===== config.mk =====
export PLATFORM = ihp-sg13g2
export DESIGN_NAME = fetch_stage
export DESIGN_NICKNAME = d
export VERILOG_FILES = /design/src/rtl/fetch_stage.sv
export SDC_FILE = /design/constraint.sdc
export NUM_CORES = 1
export LEC_CHECK = 0
export ABC_AREA = 1
export ABC_CLOCK_PERIOD_IN_PS = 1580
export BUFFER_PORTS_ARGS = -buffer_cell sg13g2_buf_2
export CORE_MARGIN = 18
export CORE_UTILIZATION = 51
export DETAILED_ROUTE_END_ITERATION = 16
export PLACE_DENSITY = 0.8
export SYNTH_ARGS = -nofsm -noshare
export SYNTH_HDL_FRONTEND = slang
export SYNTH_SLANG_ARGS = --single-unit

===== constraint.sdc =====
create_clock -name clk -period 1.58 [get_ports clk]
set_clock_uncertainty 0.05 [all_clocks]
set_input_delay 0.237 -clock clk [delete_from_list [all_inputs] [get_ports clk]]
set_output_delay 0.237 -clock clk [all_outputs]
set_load 0.005 [all_outputs]

===== src/rtl/fetch_stage.sv =====
// fetch_stage: PC register, synchronous-read imem fetch, redirect flush and stall hold; FETCH_PERF_CNT_EN adds perf counters
module fetch_stage #(
    parameter int N = 16,
    parameter int PC_W = 8,
    parameter logic [N-1:0] NOP = 16'hB000
) (
    input  logic            clk,
    input  logic            rst,
    input  logic            stall,
    input  logic [2:0]      pc_write_en,
    input  logic            flag_z,
    input  logic            flag_n,
    input  logic [PC_W-1:0] jump_target,
    output logic [PC_W-1:0] imem_addr,
    input  logic [N-1:0]    imem_rdata,
    output logic [N-1:0]    instruction,
    output logic [PC_W-1:0] instr_pc,
    output logic            instr_valid,
    output logic            branch_taken
`ifdef FETCH_PERF_CNT_EN
    ,
    output logic [15:0]     perf_fetch_cnt,
    output logic [15:0]     perf_flush_cnt
`endif
);
    typedef enum logic [1:0] {S_BOOT, S_RUN, S_FLUSH} state_t;
    state_t          state_q, state_d;
    logic [PC_W-1:0] pc_q, pc_d;
    logic [PC_W-1:0] rd_pc_q, rd_pc_d;
    logic            held_q, held_d;
    logic [N-1:0]    hold_instr_q, hold_instr_d;
    logic [PC_W-1:0] hold_pc_q, hold_pc_d;
    logic            taken, hold;
    // Redirect decision, next PC/state, and the skid copy of the word frozen by a stall
    always_comb begin
        taken = pc_write_en[2] | (pc_write_en[1] & flag_z) | (pc_write_en[0] & flag_n);
        hold = stall & ~taken;
        pc_d = taken ? jump_target : hold ? pc_q : pc_q + PC_W'(1);
        state_d = taken ? S_FLUSH : hold ? state_q : S_RUN;
        rd_pc_d = pc_q;
        held_d = hold & (state_q == S_RUN);
        hold_instr_d = held_q ? hold_instr_q : imem_rdata;
        hold_pc_d = held_q ? hold_pc_q : rd_pc_q;
    end
    // Output view: bubble outside S_RUN, frozen copy while held, else the word just read
    always_comb begin
        instr_valid = state_q == S_RUN;
        instruction = !instr_valid ? NOP : held_q ? hold_instr_q : imem_rdata;
        instr_pc = held_q ? hold_pc_q : rd_pc_q;
        imem_addr = pc_q;
        branch_taken = taken;
    end
    // Pipeline state registers; reset restarts at PC 0 in S_BOOT and drops any flush or hold
    always_ff @(posedge clk) begin
        if (rst) begin
            state_q <= S_BOOT;
            pc_q <= '0;
            rd_pc_q <= '0;
            held_q <= 1'b0;
            hold_instr_q <= NOP;
            hold_pc_q <= '0;
        end else begin
            state_q <= state_d;
            pc_q <= pc_d;
            rd_pc_q <= rd_pc_d;
            held_q <= held_d;
            hold_instr_q <= hold_instr_d;
            hold_pc_q <= hold_pc_d;
        end
    end
`ifdef FETCH_PERF_CNT_EN
    logic [15:0] perf_fetch_q, perf_fetch_d, perf_flush_q, perf_flush_d;
    // Saturating counts of consumed valid words and accepted redirects
    always_comb begin
        perf_fetch_d = (instr_valid & ~stall & ~&perf_fetch_q) ? perf_fetch_q + 16'd1 : perf_fetch_q;
        perf_flush_d = (taken & ~&perf_flush_q) ? perf_flush_q + 16'd1 : perf_flush_q;
        perf_fetch_cnt = perf_fetch_q;
        perf_flush_cnt = perf_flush_q;
    end
    // Counter registers
    always_ff @(posedge clk) begin
        if (rst) begin
            perf_fetch_q <= '0;
            perf_flush_q <= '0;
        end else begin
            perf_fetch_q <= perf_fetch_d;
            perf_flush_q <= perf_flush_d;
        end
    end
`endif
endmodule


# ---- Word level (Yosys, flattened, before mapping)
# Index checks and enable logic that the tools add are counted.
dict set report classes {
  n_shift 0
  order_cmp 0
  reduce_logical 1
  div_mod_pow 0
  addsub 1
  n_eq_ne 2
  muxes 7
  mul 0
  bitwise_logic 7
}
# operator count
set ops {}
lappend ops {{2-to-1 mux 16 bit} 2}
lappend ops {{2-to-1 mux 8 bit} 3}
lappend ops {{adder 8 x 1 -> 8 bit, second input constant} 1}
lappend ops {{AND 1 bit} 4}
lappend ops {{2-to-1 mux 2 bit} 2}
lappend ops {{equality test 2 x 1 -> 1 bit, second input constant} 1}
lappend ops {{inequality test 2 bit, second input constant} 1}
lappend ops {{OR 1 bit} 2}
lappend ops {{OR reduction 2 bit} 1}
lappend ops {{NOT 1 bit} 1}
dict set report word_totals {
  rom_bits 0
  in_bits 32
  latch_bits 0
  mem_count 0
  word_cells 25
  out_inout_bits 34
  ff_bits 43
  ram_bits 0
}

# ---- Depth between registers and ports, before layout
dict set report depth {
  ltp_word 7
  depth_mapped 7
  depth_no_buf 7
}

# ---- Worst setup path before layout
# Ideal clock, no wire load.
dict set report synth_path {
  kind {register to output}
  from {register state_q[0]}
  to {output port instruction[10]}
  stages_incl_launch_ff 5
  n_path_buf 1
  path_slack_ps 642
  t_required_ps 1293
  t_arrival_ps 651
  path_cell_list {dfrbpq_1 nor2b_1 inv_1 buf_2 nor2_1}
}
dict set report synth_via {
  elab_chain_len 2
}
# element line
set synth_rtl {}
lappend synth_rtl {{start: declaration} 27} ;# state_t state_q, state_d;
lappend synth_rtl {{start signal: assignment} 63} ;# state_q <= state_d;
lappend synth_rtl {{equality test 2 x 1 -> 1 bit} 47} ;# instr_valid = state_q == S_RUN;
lappend synth_rtl {{net instr_valid} 18} ;# output logic instr_valid,
lappend synth_rtl {{2-to-1 mux 16 bit} 48} ;# instruction = !instr_valid ? NOP : held_q ? hold_instr_q : imem_rdata;
lappend synth_rtl {{end: declaration} 16} ;# output logic [N-1:0] instruction,
# The timed path passes the listed nets, and every way through them passes these cells.

# ---- Final worst setup path
dict set report layout_path {
  from {register state_q[0]}
  to {output port instruction[2]}
}
dict set report layout_via {
  elab_chain_len 2
}
# element line
set layout_rtl {}
lappend layout_rtl {{equality test 2 x 1 -> 1 bit} 47}
lappend layout_rtl {{2-to-1 mux 16 bit} 48}
# Every way passes these cells.

==> results.cfg <==
[run_status]
status = completed

[timing]
hold_viol = 0
fin_setup_tns_ps = 0
min_period_ps = 1420
post-route-period-util_pct = 90.0
slew_violations = 0
fanout_violations = 0
tightestPinTransition_ps = 263
clock.fmax_ghz = 0.703
setup_violations = 0
rsz0062_at_grt = false
relSlewSlack_pct = 89.5

[pwr]
p_leak_nw = 145
p_per_area_nw_per_um2 = 462
ir_drop_v = 0.00387

[detailed_routing]
metal3_length_um = 2850
ant_nets = 0
drc = 0
routed_via_density = 4.80
drt_first_pass_iters = 4
routed_wl_um = 6700
wl_per_cell_um = 19.2
num_vias = 1681
wl_metal2_um = 3770
dr.first_iter.drc_count = 58
route.metal4.wl_um = 77

[synthesis]
synthSimpleGateAreaFrac_pct = 28.2
synth-seq-cells = 43
netlist_top_cells_count = 63 x nor2_1, 43 x dfrbpq_1, 21 x nand2_1, 20 x o21ai_1, 18 x nand2b_1
ys_dominant_reg_cell = dfrbpq_1
syn_inst = 225
synth_area_sq_um = 3590
synth_top_area_share_pct = 58.6
synth_area_leader_cell = dfrbpq_1
yosysUniqueCellTypes = 21
ys_seq_area_share_pct = 58.6
synthXorXnorAreaFrac_pct = 1.21
synth_comb_area_leader = simple AND/OR/NAND/NOR gates
synth_area_per_cell_sq_um = 16.0
ys_warn_count = 1
synth.most_common_cell = nor2_1
synth_mux_area_share_pct = 0
synth_compound_area_share_pct = 7.83
synth.area.top_cells = dfrbpq_1 59%, nor2_1 13%, o21ai_1 5.1%

[critical_path]
path_max_fanout = 8
path_buf_inv = 3
crit_chain = nor2b_1, inv_2, buf_1, nor2_1, buf_2
critPathLaunchType = flop
crit_type = flop to primary output
worst_path_dominant_cell_family = buffers and inverters
worst_path_max_delay_cell = nor2b_1
cp.arrival_ps = 1140
cp-end-kind = primary output
crit_path_start = state_q[0]
cp.required_ps = 1290
cpPeakStageDelay_ps = 210
regToRegStartpoint = imem_addr[1]

[grt]
grt_pass1_wl_um = 10700
antenna_found_initial = 0
grt_overflow = 0
grt_usage_pct = 6.77
grt_start_max_net_pins = 9
grt_pass1_vias = 1806

[final_layout]
finalInstanceArea_sq_um = 4670
n_antenna_cell = 0
drive_above_1_share_pct = 22.6
final_nets = 379
synthToLayoutAreaGrowth_pct = 30.1

[floorplanning]
die-width_um = 120
taps = 0
io_pins = 66
fp.dieH_um = 120
initial_core_util_pct = 54.2
rows = 21
core_sq_um = 6630
dieArea_sq_um = 14400

[placed_design]
place_area_sq_um = 4510
dpl.hpwl_um = 5420
io_buffer_count = 65
routabilityCongestion = 0.529

[clocking]
clk_pin_slew_ps = 40
clockBufferDepth = 2
postCtsSetupRepairBufs = 0
ctsHtreeMaxLevel = 3
cts_resized = 0
hold_buffers = 0
clock-root-buffer = buf_4
clk_latency_ps = 230
cts.sinks = 43
numCtsBuffers = 9
cts_tree = done

[job]
maxCapViolations = 0

[worst_hold_path]
min_from = rst
hold_path.class = input pin to flop
## report_power, final
group	total [W]	internal, W	switching [W]
combinational	0.000160	0.0000746	0.0000853
clock	0.000458	0.000219	0.000240
sequential	0.00154	0.00152	0.0000175
total	0.00216	0.00182	0.000342
## state kept, by name, indices dropped and copies added (netlist names)
register	cells
state_q	2
hold_instr_q	16
rd_pc_q	8
held_q	1
hold_pc_q	8
imem_addr	8
## cells in the final DEF (no fill, tap or decap), types with 2 or more instances in the layout
cell type,Yosys,layout
nand3_1,5,5
xnor2_1,3,3
o21ai_1,20,20
nand2b_1,18,18
nor2_1,63,63
dfrbpq_1,43,43
a22oi_1,2,2
buf_1,7,13
buf_2,4,67
nor3_1,10,10
nand2_1,21,21
tiehi,1,43
a21oi_1,7,7
inv_1,10,14
buf_4,0,9
nor2b_1,5,5
## worst register-to-register path, delay by kind of cell, from the launching register on
family,cells,stage delay (ps)
AO/OA/AOI/OAI,1,70
AND/OR/NAND/NOR,5,620
flip-flops,1,240
## final cells by class
type,instances,area [sq um]
timing repair buffer,80,702
sequential,43,2110
multi-input combinational,160,1340
clock inverter,5,27.2
clock buffer,9,131
tie,43,312
inverter,10,56.2
fill,333,1960
## kinds of logic after synthesis
logic type / count (synthesis)
AO/OA/AOI/OAI: 30
XOR/XNOR: 3
buffers and inverters: 21
flip-flops: 43
other: 1
AND/OR/NAND/NOR: 127
## per-stage QoR
step	setup WS [ps]	power (W)	hold WS [ps]	utilization (%)	std cells
2_1_floorplan	642	0.00164	227	-	267
3_3_place_gp	347	0.00172	247	68.1	336
3_5_place_dp	331	0.00172	250	68.1	336
4_1_cts	78.3	0.00217	137	70.4	350
5_1_grt	23.4	0.00224	130	70.5	350
6_report	157	0.00216	145	70.5	350
## layer usage
metal	vias up	GRT usage, %	share of wire [%]
Metal5	-	0	0.13
Metal4	2	0	1.1
Metal3	21	10.2	43
Metal2	694	17.8	56
Metal1	964	-	-
## worst paths after layout
check | cells after the start | slack (ps) | end
max | 5 | 160 | instruction[2]
min | 2 | 150 | state_q[1]
max reg2reg | 6 | 480 | imem_addr[7]
min reg2reg | 2 | 260 | state_q[1]
Note: power is estimated with default switching activity, not from simulation.
